$ cat config.mk
export PLATFORM = ihp-sg13g2
export DESIGN_NAME = multicycle_sequencer
export DESIGN_NICKNAME = d
export VERILOG_FILES = /design/src/rtl/cpu_pkg.sv /design/src/rtl/mem_wait_timer.sv /design/src/rtl/multicycle_sequencer.sv
export SDC_FILE = /design/constraint.sdc
export NUM_CORES = 1
export LEC_CHECK = 0
export BUFFER_PORTS_ARGS = -buffer_cell sg13g2_buf_1
export CAP_MARGIN = 20
export CORE_ASPECT_RATIO = 0.5
export CORE_UTILIZATION = 40
export CTS_CLUSTER_DIAMETER = 200
export DETAILED_ROUTE_END_ITERATION = 10
export PLACE_DENSITY = 0.68
export SLEW_MARGIN = 20
export SYNTH_ARGS = -nofsm -noshare
export SYNTH_HDL_FRONTEND = slang
export SYNTH_SLANG_ARGS = --single-unit
$ cat constraint.sdc
create_clock -name clk -period 1.35 [get_ports clk]
set_input_delay 0.27 -clock clk [delete_from_list [all_inputs] [get_ports clk]]
set_output_delay 0.27 -clock clk [all_outputs]
set_load 0.02 [all_outputs]
$ cat src/rtl/cpu_pkg.sv
// Shared RV32I control definitions: base opcodes and the multi-cycle sequencer state encoding.
package cpu_pkg;

    localparam logic [6:0] OP_R    = 7'b0110011;
    localparam logic [6:0] OP_I    = 7'b0010011;
    localparam logic [6:0] OP_LOAD = 7'b0000011;
    localparam logic [6:0] OP_S    = 7'b0100011;
    localparam logic [6:0] OP_B    = 7'b1100011;
    localparam logic [6:0] OP_LUI  = 7'b0110111;
    localparam logic [6:0] OP_JAL  = 7'b1101111;

    // Encodings are visible on the debug port, so they are pinned explicitly.
    typedef enum logic [2:0] {
        ST_FETCH     = 3'd0,
        ST_DECODE    = 3'd1,
        ST_EXECUTE   = 3'd2,
        ST_MEMORY    = 3'd3,
        ST_WRITEBACK = 3'd4,
        ST_TRAP      = 3'd7
    } seq_state_t;

    function automatic logic is_legal_op(input logic [6:0] op);
        logic legal;
        case (op)
            OP_R, OP_I, OP_LOAD, OP_S, OP_B, OP_LUI, OP_JAL: legal = 1'b1;
            default:                                        legal = 1'b0;
        endcase
        return legal;
    endfunction

    function automatic logic is_mem_op(input logic [6:0] op);
        return (op == OP_LOAD) || (op == OP_S);
    endfunction

endpackage

$ cat src/rtl/mem_wait_timer.sv
// Counts consecutive stalled memory cycles and flags the cycle on which the stall limit is reached.
module mem_wait_timer #(
    parameter int MEM_TIMEOUT = 15
) (
    input  logic clk,
    input  logic rst_n,
    input  logic count_en,
    output logic limit_hit
);

    localparam int CW = (MEM_TIMEOUT < 2) ? 1 : $clog2(MEM_TIMEOUT);

    logic [CW-1:0] count;

    // The MEM_TIMEOUT-th consecutive stalled cycle is the last one tolerated.
    assign limit_hit = count_en && (count == CW'(MEM_TIMEOUT - 1));

    // Any non-stalled cycle ends a wait sequence; every state change out of a
    // memory phase is either a ready cycle or the limit itself.
    always_ff @(posedge clk or negedge rst_n) begin
        if (!rst_n) begin
            count <= '0;
        end else if (!count_en || limit_hit) begin
            count <= '0;
        end else begin
            count <= count + CW'(1);
        end
    end

endmodule

$ cat src/rtl/multicycle_sequencer.sv
// Multi-cycle control FSM for the RV32I core: phase sequencing, strobe decode, trap and retire count.
//
// state      | meaning
// FETCH      | read instruction at PC, load IR on mem_ready
// DECODE     | check opcode legality
// EXECUTE    | ALU cycle; branches resolve and retire here
// MEMORY     | load/store data access, held until mem_ready
// WRITEBACK  | register-file write and PC update, retire
// TRAP       | halted until reset
module multicycle_sequencer
    import cpu_pkg::*;
#(
    parameter int CNT_W       = 32,
    parameter int MEM_TIMEOUT = 15
) (
    input  logic             clk,
    input  logic             rst_n,
    input  logic [6:0]       opcode,
    input  logic             branch_taken,
    input  logic             mem_ready,
    output logic             mem_req,
    output logic             mem_we,
    output logic             mem_is_fetch,
    output logic             ir_load,
    output logic             pc_write,
    output logic             pc_target_sel,
    output logic             rf_write,
    output logic             trap,
    output logic [2:0]       state,
    output logic [CNT_W-1:0] retired_count
);

    seq_state_t cur_state;
    logic       wait_cycle;
    logic       wait_limit;

    assign wait_cycle = mem_req && !mem_ready;
    assign state      = cur_state;

    mem_wait_timer #(
        .MEM_TIMEOUT (MEM_TIMEOUT)
    ) u_wait_timer (
        .clk       (clk),
        .rst_n     (rst_n),
        .count_en  (wait_cycle),
        .limit_hit (wait_limit)
    );

    always_ff @(posedge clk or negedge rst_n) begin
        if (!rst_n) begin
            cur_state     <= ST_FETCH;
            retired_count <= '0;
        end else begin
            case (cur_state)
                ST_FETCH: begin
                    if (mem_ready) begin
                        cur_state <= ST_DECODE;
                    end else if (wait_limit) begin
                        cur_state <= ST_TRAP;
                    end
                end
                ST_DECODE: begin
                    cur_state <= is_legal_op(opcode) ? ST_EXECUTE : ST_TRAP;
                end
                ST_EXECUTE: begin
                    if (is_mem_op(opcode)) begin
                        cur_state <= ST_MEMORY;
                    end else if (opcode == OP_B) begin
                        cur_state     <= ST_FETCH;
                        retired_count <= retired_count + CNT_W'(1);
                    end else if (is_legal_op(opcode)) begin
                        cur_state <= ST_WRITEBACK;
                    end else begin
                        cur_state <= ST_TRAP;
                    end
                end
                ST_MEMORY: begin
                    if (mem_ready) begin
                        if (opcode == OP_S) begin
                            cur_state     <= ST_FETCH;
                            retired_count <= retired_count + CNT_W'(1);
                        end else begin
                            cur_state <= ST_WRITEBACK;
                        end
                    end else if (wait_limit) begin
                        cur_state <= ST_TRAP;
                    end
                end
                ST_WRITEBACK: begin
                    cur_state     <= ST_FETCH;
                    retired_count <= retired_count + CNT_W'(1);
                end
                ST_TRAP: begin
                    cur_state <= ST_TRAP;
                end
                default: begin
                    cur_state <= ST_TRAP;
                end
            endcase
        end
    end

    // Strobes follow the registered state directly and are forced low while reset is held.
    always_comb begin
        mem_req       = 1'b0;
        mem_we        = 1'b0;
        mem_is_fetch  = 1'b0;
        ir_load       = 1'b0;
        pc_write      = 1'b0;
        pc_target_sel = 1'b0;
        rf_write      = 1'b0;
        trap          = 1'b0;
        if (rst_n) begin
            case (cur_state)
                ST_FETCH: begin
                    mem_req      = 1'b1;
                    mem_is_fetch = 1'b1;
                    ir_load      = mem_ready;
                end
                ST_EXECUTE: begin
                    if (opcode == OP_B) begin
                        pc_write      = 1'b1;
                        pc_target_sel = branch_taken;
                    end
                end
                ST_MEMORY: begin
                    mem_req  = 1'b1;
                    mem_we   = (opcode == OP_S);
                    pc_write = mem_ready && (opcode == OP_S);
                end
                ST_WRITEBACK: begin
                    rf_write      = 1'b1;
                    pc_write      = 1'b1;
                    pc_target_sel = (opcode == OP_JAL);
                end
                ST_TRAP: begin
                    trap = 1'b1;
                end
                default: begin
                end
            endcase
        end
    end

endmodule

### After elaboration in Yosys (flattened, before gate mapping)

Cells that the tools add are included.

| operators by class | value |
|---|---|
| add/subtract/negate cells | 2 |
| equality and inequality tests | 17 |
| multiplexer cells | 38 |
| reduce and logical (&&, ||, !) cells | 12 |

Operator list:

| operator | number |
|---|---|
| 32-bit two-way mux | 4 |
| 32-bit one-hot mux with 3 select lines | 1 |
| 32-bit by 1-bit adder with 32-bit output, second input constant | 1 |
| 7-bit by 6-bit == test with 1-bit output, second input constant | 3 |
| 1-bit two-way mux | 21 |
| 3-bit two-way mux | 7 |
| 3-bit one-hot mux with 5 select lines | 1 |
| 7-bit == test, second input constant | 2 |
| 2-bit != test, second input constant | 4 |
| 7-bit by 2-bit == test with 1-bit output, second input constant | 1 |
| 7-bit by 5-bit == test with 1-bit output, second input constant | 1 |
| 7-bit OR reduction | 1 |
| 3-bit by 2-bit == test with 1-bit output, second input constant | 2 |
| 3-bit == test, second input constant | 2 |
| 5-bit AND reduction | 1 |
| 4-bit by 1-bit adder with 4-bit output, second input constant | 1 |
| 4-bit == test, second input constant | 1 |
| 4-bit two-way mux | 1 |
| 3-bit by 1-bit == test with 1-bit output, second input constant | 1 |
| 1-bit logical AND | 3 |
| 3-bit logical NOT | 1 |
| 1-bit one-hot mux with 3 select lines | 1 |
| 3-bit nonzero test | 1 |
| 1-bit logical NOT | 2 |
| 4 further kinds | 5 |

| word-level totals | value |
|---|---|
| bits in registers | 39 |
| bits of input ports | 11 |
| output and inout port bits | 43 |

### Logic depth before layout (Yosys ltp)

Gate-level depths: netlist of run 1.

| logic depth | value |
|---|---|
| depth in word-level cells | 10 |
| gate-level depth with buffers | 7 |
| depth with buffers taken out | 5 |

### Hierarchy

From an unflattened synthesis of run 1, not the netlist that was laid out.

| unflattened totals | value |
|---|---|
| cell total of the unflattened synthesis | 230 |
| area, all modules | 3991.6 µm² |

Modules (own cells, without submodules):

| module | instances | cells an instance | area an instance (µm²) | seq. area each (µm²) |
|---|---|---|---|---|
| multicycle_sequencer | 1 | 209 | 3617.9 | 1714.6 |
| mem_wait_timer | 1 | 21 | 373.7 | 196.0 |

### Worst setup path after synthesis of run 1

OpenSTA, ideal clock, no wires.

| timing | value |
|---|---|
| path kind | flip-flop to flip-flop |
| start point | register retired_count[11] |
| end point | register retired_count[30] |
| library setup time | 125 ps |
| data arrival time | 1127 ps |
| data required time | 1225 ps |
| slack | 98 ps |
| cell stages (with the launch flop) | 7 |
| cells stage by stage | dfrbpq_1 -> and4_1 -> and4_1 -> buf_2 -> nand4_1 -> a21oi_1 -> xor2_1 |

| between the ends | value |
|---|---|
| longest elaborated chain between the ends | 4 |

RTL lines:

| item | RTL line | text |
|---|---|---|
| from (decl) | multicycle_sequencer.sv:30 | `output logic [CNT_W-1:0] retired_count` |
| from (signal assigned) | multicycle_sequencer.sv:70 | `retired_count <= retired_count + CNT_W'(1);` |
| from (signal assigned) | multicycle_sequencer.sv:81 | `retired_count <= retired_count + CNT_W'(1);` |
| from (signal assigned) | multicycle_sequencer.sv:91 | `retired_count <= retired_count + CNT_W'(1);` |
| 32-bit by 1-bit adder with 32-bit output (*) | multicycle_sequencer.sv:70, multicycle_sequencer.sv:81, multicycle_sequencer.sv:91 |  |
| 32-bit two-way mux (on tied branches) | multicycle_sequencer.sv:79, multicycle_sequencer.sv:68 |  |
| 32-bit two-way mux (on tied branches) | multicycle_sequencer.sv:78, multicycle_sequencer.sv:66 |  |
| 32-bit one-hot mux with 3 select lines (*) | multicycle_sequencer.sv:54 | `case (cur_state)` |

Mark *: on every way between the ends. The rest lies on a longest branch, timed or not. The select of a mux whose other input is x is not followed.
A chain may end at the register's enable or synchronous reset.

### Worst setup path after layout of run 1

| timing | value |
|---|---|
| start point | register cur_state[2], in the netlist state[2] |
| end point | output pc_write |

| between the ends | value |
|---|---|
| longest elaborated chain between the ends | 3 |

RTL lines:

| item | RTL line | text |
|---|---|---|
| from (decl) | multicycle_sequencer.sv:33 | `seq_state_t cur_state;` |
| from (signal assigned) | multicycle_sequencer.sv:63 | `cur_state <= is_legal_op(opcode) ? ST_EXECUTE : ST_TRAP;` |
| 3-bit == test or 3-bit by 2-bit == test with 1-bit output (tied branches) | multicycle_sequencer.sv:114 | `case (cur_state)` |
| 1-bit one-hot mux with 3 select lines (*) | multicycle_sequencer.sv:114 |  |
| 1-bit two-way mux (*) | multicycle_sequencer.sv:113 | `if (rst_n) begin` |
| to (decl) | multicycle_sequencer.sv:25 | `output logic pc_write,` |

Mark *: on every way between the ends. The rest lies on a longest branch, timed or not.

==> results of run 1 <==
[routing by layer]
layer	wire length [um]	share of wire [%]	up-vias
Metal1	-	-	1085
Metal2	4100	52	903
Metal3	3590	46	27
Metal4	120	1.5	0
Metal5	0	0	-
[worst register-to-register path: cells and delay by family (launching register included)]
kind / cells / stage delay, ns
compound gates: 1 / 0.14
flops: 1 / 0.23
buf+inv: 1 / 0.13
simple gates: 3 / 0.49
xor+xnor: 1 / 0.12
[cells by family after synthesis]
group / count (synthesis) / share of synthesized area [%]
flip-flops: 39 / 48.4
AND/OR/NAND/NOR: 94 / 22.4
buffers and inverters: 26 / 4.78
XOR/XNOR: 33 / 12.1
AO/OA/AOI/OAI: 51 / 12.2
[synth_stat cells]
cell type   n  area [sq um]
dfrbpq_1   39          1910
a21oi_1    36           327
xor2_1     28           406
nand4_1    18           196
inv_1      15          81.6
nand2_1    14           102
nand3_1    13           118
nor2_1     13          94.3
o21ai_1    10          90.7
and2_1      8          72.6
buf_1       5          36.3
nor3_1      5          45.4
nor4_1      5          54.4
xnor2_1     5          72.6
and4_1      4          58.1
nor2b_1     4          36.3
buf_2       3          27.2
buf_4       3          43.5
nand2b_1    3          27.2
or2_1       3          27.2
a21o_1      2          25.4
a221oi_1    2          29.0
a22oi_1     1          10.8
and3_1      1          12.7
nand3b_1    1          12.7
nor3_2      1          16.3
or3_1       1          12.7
[power by group]
group	switching (mW)	internal, mW
sequential	0.00367	1.45
clock	0.298	0.491
combinational	0.0494	0.0252
total	0.351	1.96
[cell usage in the layout (no fill, tap or decap), types with 2 or more instances in the layout]
cell / netlist / layout
inv_1: 15 / 16
nand2b_1: 3 / 2
or2_1: 3 / 3
nor4_1: 5 / 4
buf_8: 0 / 9
o21ai_1: 10 / 10
nand3_1: 13 / 13
xor2_1: 28 / 28
buf_1: 5 / 90
nor2_1: 13 / 13
nor3_1: 5 / 5
dfrbpq_2: 0 / 2
and2_1: 8 / 8
nor2b_2: 0 / 2
a21oi_1: 36 / 36
dfrbpq_1: 39 / 37
xnor2_1: 5 / 5
buf_4: 3 / 5
a221oi_1: 2 / 2
nand2_1: 14 / 14
nand4_1: 18 / 18
nor2b_1: 4 / 2
buf_2: 3 / 4
and4_1: 4 / 4
a21o_1: 2 / 2
[worst max path at each step]
| stage | slack [ns] | endpoint | from | cells after the start |
|---|---|---|---|---|
| after floorplan | 0.1 | retired_count[30] | retired_count[11] | 6 |
| after global placement | 0.01 | retired_count[21] | opcode[4] | 8 |
| after detailed placement | -0.04 | retired_count[15] | opcode[5] | 8 |
| after CTS | 0.01 | pc_write | state[1] | 6 |
| after global routing | -0.02 | pc_write | state[2] | 6 |
| final | 0.05 | pc_write | state[2] | 6 |
[stage by stage]
stage	power, mW	cells
after floorplan	1.49	243
after global placement	1.53	327
after detailed placement	1.54	327
after CTS	2.33	337
after global routing	2.39	341
final	2.31	341
[repair_timing]
| action | 4_1_cts | 5_1_grt |
|---|---|---|
| cloned | 0 | 0 |
| setup buffers | 0 | 4 |
| pin swaps | 0 | 5 |
| setup endpoints to repair | 1 | 5 |
| endpoints found under the hold margin | 0 | 0 |
| resized for setup | 3 | 5 |
[state kept, by name, summed over array words and instances, names as in the netlist]
signal	count
retired_count	32
u_wait_timer.count	4
state	3
[layout make-up]
cell class	count	area, sq um	area share [%]
multi-input combinational	178	1870	38.6
clock buffer	9	212	4.38
clock inverter	1	5.44	0.112
sequential	39	1910	39.5
inverter	15	81.6	1.68
timing repair buffer	99	762	15.7
==> impl_metrics.ini, run 1 <==
[run_status]
outcome = finished, final reports clean

[run]
drv_cap = 0

[placement]
detailedPlacementHpwl_um = 6160
port_buffers = 53
dpl_cell_area_sq_um = 4570
place_worst_setup_slack_ns = -0.0365
globalplace.congestion = 0.534

[yosys]
number_of_distinct_library_cell_variants_in_the_gate_level_netlist_after_synthesis = 27
synth_area_sq_um = 3950
synth.yosys.seq_area_share_pct = 48.4
synth.net_count = 254
postSynthCellCount = 243
synth_area_per_cell_sq_um = 16.2
number_of_storage_elements_in_the_synthesis_netlist = 39
synth_warnings = 1

[clock_tree]
clock_tree.root_cell = buf_8
clock_sink_count = 39
cts_hold_repair.buffers = 0
clk_pin_slew_ns = 0.03
cts_inserted_buffers = 9
h-tree-depth = 3
tritoncts = built
clock_latency_on_the_worst_skew_pair_ns = 0.17
cts-root-to-sink-buffers = 2

[global_routing]
grt_pass1_wl_um = 12800
busiest_layer = Metal2
grt_use_metal4_pct = 0
metal2_usage_pct = 14.7
grt_max_degree = 9
first_global_vias = 2100
grt_remaining_overflow = 0
metal3_usage_pct = 9.85
globalRouteTotalUtil_pct = 5.98
antenna_found_initial = 0

[die]
die_height_um = 105
row_count = 18
io-pin-count = 54
core_area_sq_um = 9540
floorplan.initialDensity_pct = 41.4
design.die.area_sq_um = 18500
die_w_um = 175
well_tap_count = 0

[timing]
setup_slack_ns = 0.0531
setup_total_negative_slack_ns = 0
drv_fanout = 0
timing.final.crit_period_ns = 1.30
rsz0062_at_grt = true
timing.max_slew.rel_slack_pct = 90.9
timing_worst_slew_pin_value_ns = 0.227
final-setup-viol-count = 0
worst_hold_slack_ns = 0.277
skew_ns = 0.00233
layout_worst_path_cycle_share_pct = 96.1
final_max_tran_viols = 0
clock.fmax_mhz = 771
final_hold_viol_count = 0

[critical_path]
worstPathArrival_ns = 1.03
destination_of_the_worst_register_to_register_timing_path = retired_count[28]
critical-path-slowest-cell = dfrbpq_2
setup.worst_path.start_class = flop
crit_required_ns = 1.08
crit_type = flop to output pin
worstPathBufferInverterCount = 1
r2r_start = retired_count[12]
max_stage_delay_ns = 0.20
critical_path.most_common_cell = o21ai_1
path_delay_family = simple AND/OR/NAND/NOR gates
regToRegSetupSlack_ns = 0.11
critical_path.max_fanout = 5
crit_path_end_kind = output pin
ff2ff_path_depth = 6
crit_path_cell_trace = nand2b_1, nor4_2, o21ai_1, o21ai_1, and2_1, buf_2

[power]
p_per_area_nw_per_um2 = 478
vdd_drop_max_uv = 2470
p_leak_nw = 317

[drt]
drt_pass1_iterations = 4
ant_nets = 0
detailedRoute.firstIterationViolations = 106
detail_route.wl_per_cell_um = 22.9
wirelength_um = 7800
routed_via_density = 5.91
num_vias = 2015
route.detailed.drc = 0

[final_layout]
area.growth.synth_to_final_pct = 22.8
finalCoreUtilization_pct = 50.8
number_of_diodes_added_for_antenna_fixing = 0
fillerInstances = 554
share_of_final_layout_standard_cells_stronger_than_drive_strength_1_pct = 7.33
final_non_filler_cell_area_sq_um = 4850
layout.nets = 353

[min_path]
timing.hold.worst_path_depth = 1
hold_path_class = flop to flop
worst_hold_startpoint = retired_count[31]
hold-path-endpoint = retired_count[31]
Power figures use the tool's default switching activity.
==> inputs of run 2 (changes only) <==
SYNTH_HIERARCHICAL = 1   (was not set)
==> run 2 against run 1 <==
  * Clock power grew 7.2%
  * Count of clock-buffer cells in the layout grew 6
  * Global-route usage shrank 0.11 points
  * Synthesized area grew 1.1%
  * Critical endpoint is now state[1]
  * Critical path type is now flop to flop
  * Routed wire length grew 3.5%
  * The run now ends with setup timing unresolved
  * First-iteration DRC count grew 33%
  * Register-to-register slack lost 0.15 ns
  * Largest power group unchanged
  * Sequential cell count is the same
  * Clock skew is essentially flat
  * Non-clock buffer count grew 22
==> impl_metrics.ini, run 2 <==
[final_layout]
finish.cell_count_without_fillers = 357
final_non_filler_cell_area_sq_um = 5400
layout.nets = 363
flip_flop_count_of_the_largest_register_after_layout = 32
most_common_cell_after_layout_fill_and_taps_aside = buf_1
number_of_diodes_added_for_antenna_fixing = 0
area.growth.synth_to_final_pct = 35.3
max_flop_register = retired_count
share_of_final_layout_standard_cells_stronger_than_drive_strength_1_pct = 19.6
commonest_non_fill_non_tap_cells_in_the_layout = 109 x buf_1, 34 x dfrbpq_1, 21 x xor2_1, 17 x nand2_1, 15 x buf_8
finalCoreUtilization_pct = 56.4

[critical_path]
worstSetupStartpoint = state[1]
worst_setup_path_endpoint = state[1]
crit_path_end_kind = flop
regToRegSetupSlack_ns = -0.04
ff2ff_path_depth = 10
critical_path.max_fanout = 6
crit_required_ns = 1.40
destination_of_the_worst_register_to_register_timing_path = state[1]
crit_type = flop to flop
r2r_start = state[1]
worstPathArrival_ns = 1.43
setup.worst_path.start_class = flop

[drt]
routed_via_density = 5.56
detailedRoute.firstIterationViolations = 141
drt_pass1_iterations = 4
detail_route.wl_per_cell_um = 22.6
ant_nets = 0
wirelength_um = 8080
route.detailed.drc = 0
num_vias = 1985

[power]
netSwitchingFraction_pct = 14.1
power_mw = 2.43
combinational_group_share_of_total_power_pct = 2.3
p_int_mw = 2.09
power.share.clock_pct = 34.8
p_seq_share_pct = 62.8
power.switching_uw = 341
p_leak_nw = 290
vdd_drop_max_uv = 4530
p_per_area_nw_per_um2 = 450

[timing]
layout_worst_path_cycle_share_pct = 103
final_hold_viol_count = 0
timing.max_slew.rel_slack_pct = 90.4
skew_ns = 0.00272
clock.fmax_mhz = 721
worst_hold_slack_ns = 0.279
timing_worst_slew_pin_value_ns = 0.242
timing.final.crit_period_ns = 1.39
drv_fanout = 0
final-setup-viol-count = 6
rsz0062_at_grt = true
setup_total_negative_slack_ns = -0.0825
setup_slack_ns = -0.0365
final_max_tran_viols = 0

[die]
row_count = 18
die_w_um = 176
floorplan.initialDensity_pct = 41.7
die_height_um = 106
design.die.area_sq_um = 18600
io-pin-count = 54
core_area_sq_um = 9570
well_tap_count = 0

[yosys]
number_of_storage_elements_in_the_synthesis_netlist = 39
ys.flop_type = dfrbpq_1
synth_area_sq_um = 3990
yosys.area.top_type_share_pct = 47.9
number_of_distinct_library_cell_variants_in_the_gate_level_netlist_after_synthesis = 32
postSynthCellCount = 230
yosys-top-cells-count = 39 x dfrbpq_1, 21 x xor2_1, 20 x nor2_1
synth_warnings = 4
synth.net_count = 241
synth_area_leaders = dfrbpq_1 48%, xor2_1 7.6%, xnor2_1 4.0%, nor2_1 3.6%, nor3_1 3.2%
yosysMostFrequentCell = dfrbpq_1
synth_area_per_cell_sq_um = 17.4
synth.yosys.seq_area_share_pct = 47.9
synth.largest_area_cell = dfrbpq_1

[placement]
place_worst_setup_slack_ns = -0.0977
globalplace.congestion = 0.550
dpl_cell_area_sq_um = 4670
placed_cells = 321
port_buffers = 53
detailedPlacementHpwl_um = 6030

[global_routing]
antenna_found_initial = 0
globalRouteTotalUtil_pct = 5.87
grt_remaining_overflow = 0
first_global_vias = 2029
grt_pass1_wl_um = 12400
grt_max_degree = 9

[clock_tree]
cts-root-to-sink-buffers = 2
clock_sink_count = 39
cts_hold_repair.buffers = 0
tritoncts = built
h-tree-depth = 3
clock_latency_on_the_worst_skew_pair_ns = 0.17
cts_inserted_buffers = 9
clk_pin_slew_ns = 0.03
clock_tree.root_cell = buf_8

[run_status]
outcome = finished with violations
failing_checks = setup timing

[run]
drv_cap = 0

[min_path]
hold_path_class = flop to flop
## run 2: cell types whose count changed after synthesis, sizes merged, moves of 3 or more
cell and delta:
a21oi -31, nor3 +14, nand4 -13, nor4 +8
nor2 +7, xor2 -7, xnor2 +6, inv -5
nand2 +5, nor2b +5, and2 -4, nand2b +4
o21ai -4, nand3b +3
## run 2: cell type report
| type | instances | area (sq um) |
|---|---|---|
| fillers | 531 | 4170 |
| multi-input cells | 171 | 2020 |
| flip-flops and latches | 39 | 1920 |
| repair buffers | 121 | 1120 |
| clock buffers | 15 | 256 |
| inverters | 10 | 72.6 |
| clock inverters | 1 | 5.44 |
## run 2: worst min path at each step
stage / cells after the start / endpoint / slack, ns / start
after floorplan: 1 / retired_count[31] / 0.32 / retired_count[31]
after global placement: 1 / retired_count[31] / 0.27 / retired_count[31]
after CTS: 1 / retired_count[30] / 0.29 / retired_count[30]
after global routing: 1 / retired_count[4] / 0.30 / retired_count[4]
after detailed placement: 1 / retired_count[31] / 0.27 / retired_count[31]
final: 1 / retired_count[4] / 0.28 / retired_count[4]
## run 2: cells by family after synthesis
group	after synthesis	share of synthesized area, %
xor gates and xnor gates	32	11.6
and+or+nand+nor	123	31.0
AOI/OAI and AO/OA	15	3.86
DFF	39	47.9
buffers and inverters	20	5.23
muxes	1	0.455
## run 2: repair_timing
item,in CTS,in global routing
setup endpoints to repair,3,30
setup buffers,2,18
endpoints found under the hold margin,0,0
resized for setup,6,38
pin swaps,0,19
## run 2: power by group through the flow
stage	sequential [mW]	clock [mW]	combinational [mW]
6_report	1.53	0.846	0.0567
5_1_grt	1.52	0.917	0.0641
4_1_cts	1.53	0.866	0.0550
3_5_place_dp	1.54	0	0.0545
3_3_place_gp	1.54	0	0.0530
2_1_floorplan	1.54	0	0.0123
## run 2: layer usage
metal / GRT usage (%) / wire length (um)
Metal2: 15.5 / 4570
Metal3: 8.88 / 3410
Metal4: 0 / 99
Metal5: 0 / 0
## run 2: worst max-delay path, stage by stage, from the launching register on
cell and delay [ns]:
dfrbpq_2 0.24, nor2_2 0.06, nor4_2 0.16, nor2b_2 0.15
nor2b_2 0.12, and4_1 0.16, buf_1 0.08, nand2b_1 0.08
o21ai_1 0.11, nand2_1 0.06, nand3_1 0.04
==> inputs of run 3 (changes only) <==
PLACE_DENSITY = 0.63   (was 0.68)
==> run 3 against run 2 <==
  * The flow now finishes without violations
  * Critical path depth decreased by 2
  * Non-clock buffer count decreased by 6
  * Count of clock-buffer cells in the layout fell by 1
  * Highest routed layer unchanged
  * Die area is the same
  * Hold slack lost 0.0094 ns
  * Maximum frequency increased by 5.2%
  * Largest power group unchanged
  * Clock power is 1% lower
  * Cell count down 2.0%
  * Critical path type is now primary input to flop
  * Worst setup slack improved by 0.069 ns
  * Sequential cell count unchanged
  * Clock skew grew 0.0012 ns
  * Via count fell by 2.2%
==> impl_metrics.ini, run 3 (same netlist as run 2, synthesis figures left out) <==
[power]
p_leak_nw = 297
vdd_drop_max_uv = 3680
p_per_area_nw_per_um2 = 469
power_mw = 2.42

[timing]
timing.final.crit_period_ns = 1.32
final-setup-viol-count = 0
setup_slack_ns = 0.0322
timing.max_slew.rel_slack_pct = 90.0
drv_fanout = 0
final_max_tran_viols = 0
layout_worst_path_cycle_share_pct = 97.6
rsz0062_at_grt = true
final_hold_viol_count = 0
timing_worst_slew_pin_value_ns = 0.251
skew_ns = 0.00389
clock.fmax_mhz = 759

[drt]
drt-metal2-wl_um = 4500
num_vias = 1941
route.detailed.drc = 0
routed_via_density = 5.55
detail_route.wl_per_cell_um = 23.0
detailedRoute.firstIterationViolations = 110
route.metal3.wl_um = 3420
ant_nets = 0
drt_pass1_iterations = 4
metal4RoutedLength_um = 127
wirelength_um = 8050

[placement]
dpl_cell_area_sq_um = 4700
detailedPlacementHpwl_um = 6330
port_buffers = 53
globalplace.congestion = 0.538
place_worst_setup_slack_ns = -0.148

[min_path]
timing.hold.worst_path_depth = 1
worst_hold_startpoint = retired_count[31]
hold-path-endpoint = retired_count[31]
hold_path_class = flop to flop

[critical_path]
critical-path-slowest-cell = nor4_1
ff2ff_path_depth = 10
regToRegSetupSlack_ns = 0.04
setup.worst_path.start_class = primary input
crit_path_cell_trace = buf_1, nand2b_1, nor4_2, a221oi_1, buf_4, buf_4, nor4_1, xor2_1
critical_path.most_common_cell = buf_4
crit_path_end_kind = flop
crit_required_ns = 1.39
critical_path.max_fanout = 6
worstPathArrival_ns = 1.36
crit_type = primary input to flop
r2r_start = state[1]
max_stage_delay_ns = 0.21
destination_of_the_worst_register_to_register_timing_path = state[1]

[die]
die_w_um = 176
floorplan.initialDensity_pct = 41.7
io-pin-count = 54
design.die.area_sq_um = 18600
die_height_um = 106
core_area_sq_um = 9570
row_count = 18
well_tap_count = 0

[clock_tree]
cts-root-to-sink-buffers = 2
clk_pin_slew_ns = 0.03
cts_inserted_buffers = 9
tritoncts = built
clock_tree.root_cell = buf_8
cts_hold_repair.buffers = 0
clock_latency_on_the_worst_skew_pair_ns = 0.17
clock_sink_count = 39
h-tree-depth = 3

[final_layout]
most_common_cell_after_layout_fill_and_taps_aside = buf_1
number_of_diodes_added_for_antenna_fixing = 0
commonest_non_fill_non_tap_cells_in_the_layout = 106 x buf_1, 36 x dfrbpq_1, 21 x xor2_1, 17 x nand2_1, 16 x nor2_1
flip_flop_count_of_the_largest_register_after_layout = 32
max_flop_register = retired_count
fillerInstances = 566
area.growth.synth_to_final_pct = 29.2
finalCoreUtilization_pct = 53.9
final_non_filler_cell_area_sq_um = 5160
layout.nets = 357
share_of_final_layout_standard_cells_stronger_than_drive_strength_1_pct = 16.3
register_area_sq_um = 1920
multiInputGateArea_sq_um = 1980

[global_routing]
grt_pass1_wl_um = 12700
antenna_found_initial = 0
grt_max_degree = 9
first_global_vias = 2029
grt_remaining_overflow = 0
globalRouteTotalUtil_pct = 5.99

[run]
drv_cap = 0

[run_status]
outcome = finished, final reports clean
-- run 3: layer usage --
metal   vias to the layer above  share of wire [%]  global-route usage (%)
Metal3                       28                 42                    9.20
Metal5                        -                  0                       0
Metal2                      853                 56                    15.7
Metal4                        0                1.6                       0
Metal1                     1060                  -                       -
-- run 3: layout make-up --
type | count | share of cell area, %
clock buffer | 14 | 4.82
clock inverter | 1 | 0.106
inverter | 10 | 1.30
multi-input combinational | 171 | 38.4
sequential | 39 | 37.2
timing repair buffer | 115 | 18.2
-- run 3: power by group --
part           total (mW)  switching, mW  internal [mW]
clock network       0.834          0.301          0.533
logic              0.0578         0.0380         0.0197
registers            1.53              0           1.53
total                2.42          0.339           2.08
-- run 3: metrics by stage --
stage / hold WS (ns) / cells / TNS (ns)
after floorplan: 0.316 / 230 / -0.252
after global placement: 0.269 / 324 / -0.992
after detailed placement: 0.268 / 324 / -2.43
after CTS: 0.275 / 339 / 0
after global routing: 0.291 / 350 / -0.325
final: 0.270 / 350 / 0
-- run 3: repair_timing --
| action | in CTS | in global routing |
|---|---|---|
| setup endpoints to repair | 2 | 23 |
| pin swaps | 1 | 5 |
| resized for setup | 3 | 18 |
| setup buffers | 0 | 11 |
-- run 3: worst max-delay path by stage --
stage	to	cells after the start	slack, ns	from
final	retired_count[27]	8	0.03	opcode[4]
after global placement	state[2]	11	-0.1	rst_n
after CTS	retired_count[22]	7	0.004	retired_count[8]
after detailed placement	retired_count[9]	8	-0.15	opcode[3]
after floorplan	state[2]	12	-0.11	state[0]
after global routing	state[2]	11	-0.06	state[1]
-- run 3: worst max-delay path: cells and delay by family --
kind                   cells  cell delay, ns
AND/OR/NAND/NOR            3            0.50
buffers and inverters      3            0.29
AO/OA/AOI/OAI              1            0.15
XOR/XNOR                   1            0.14
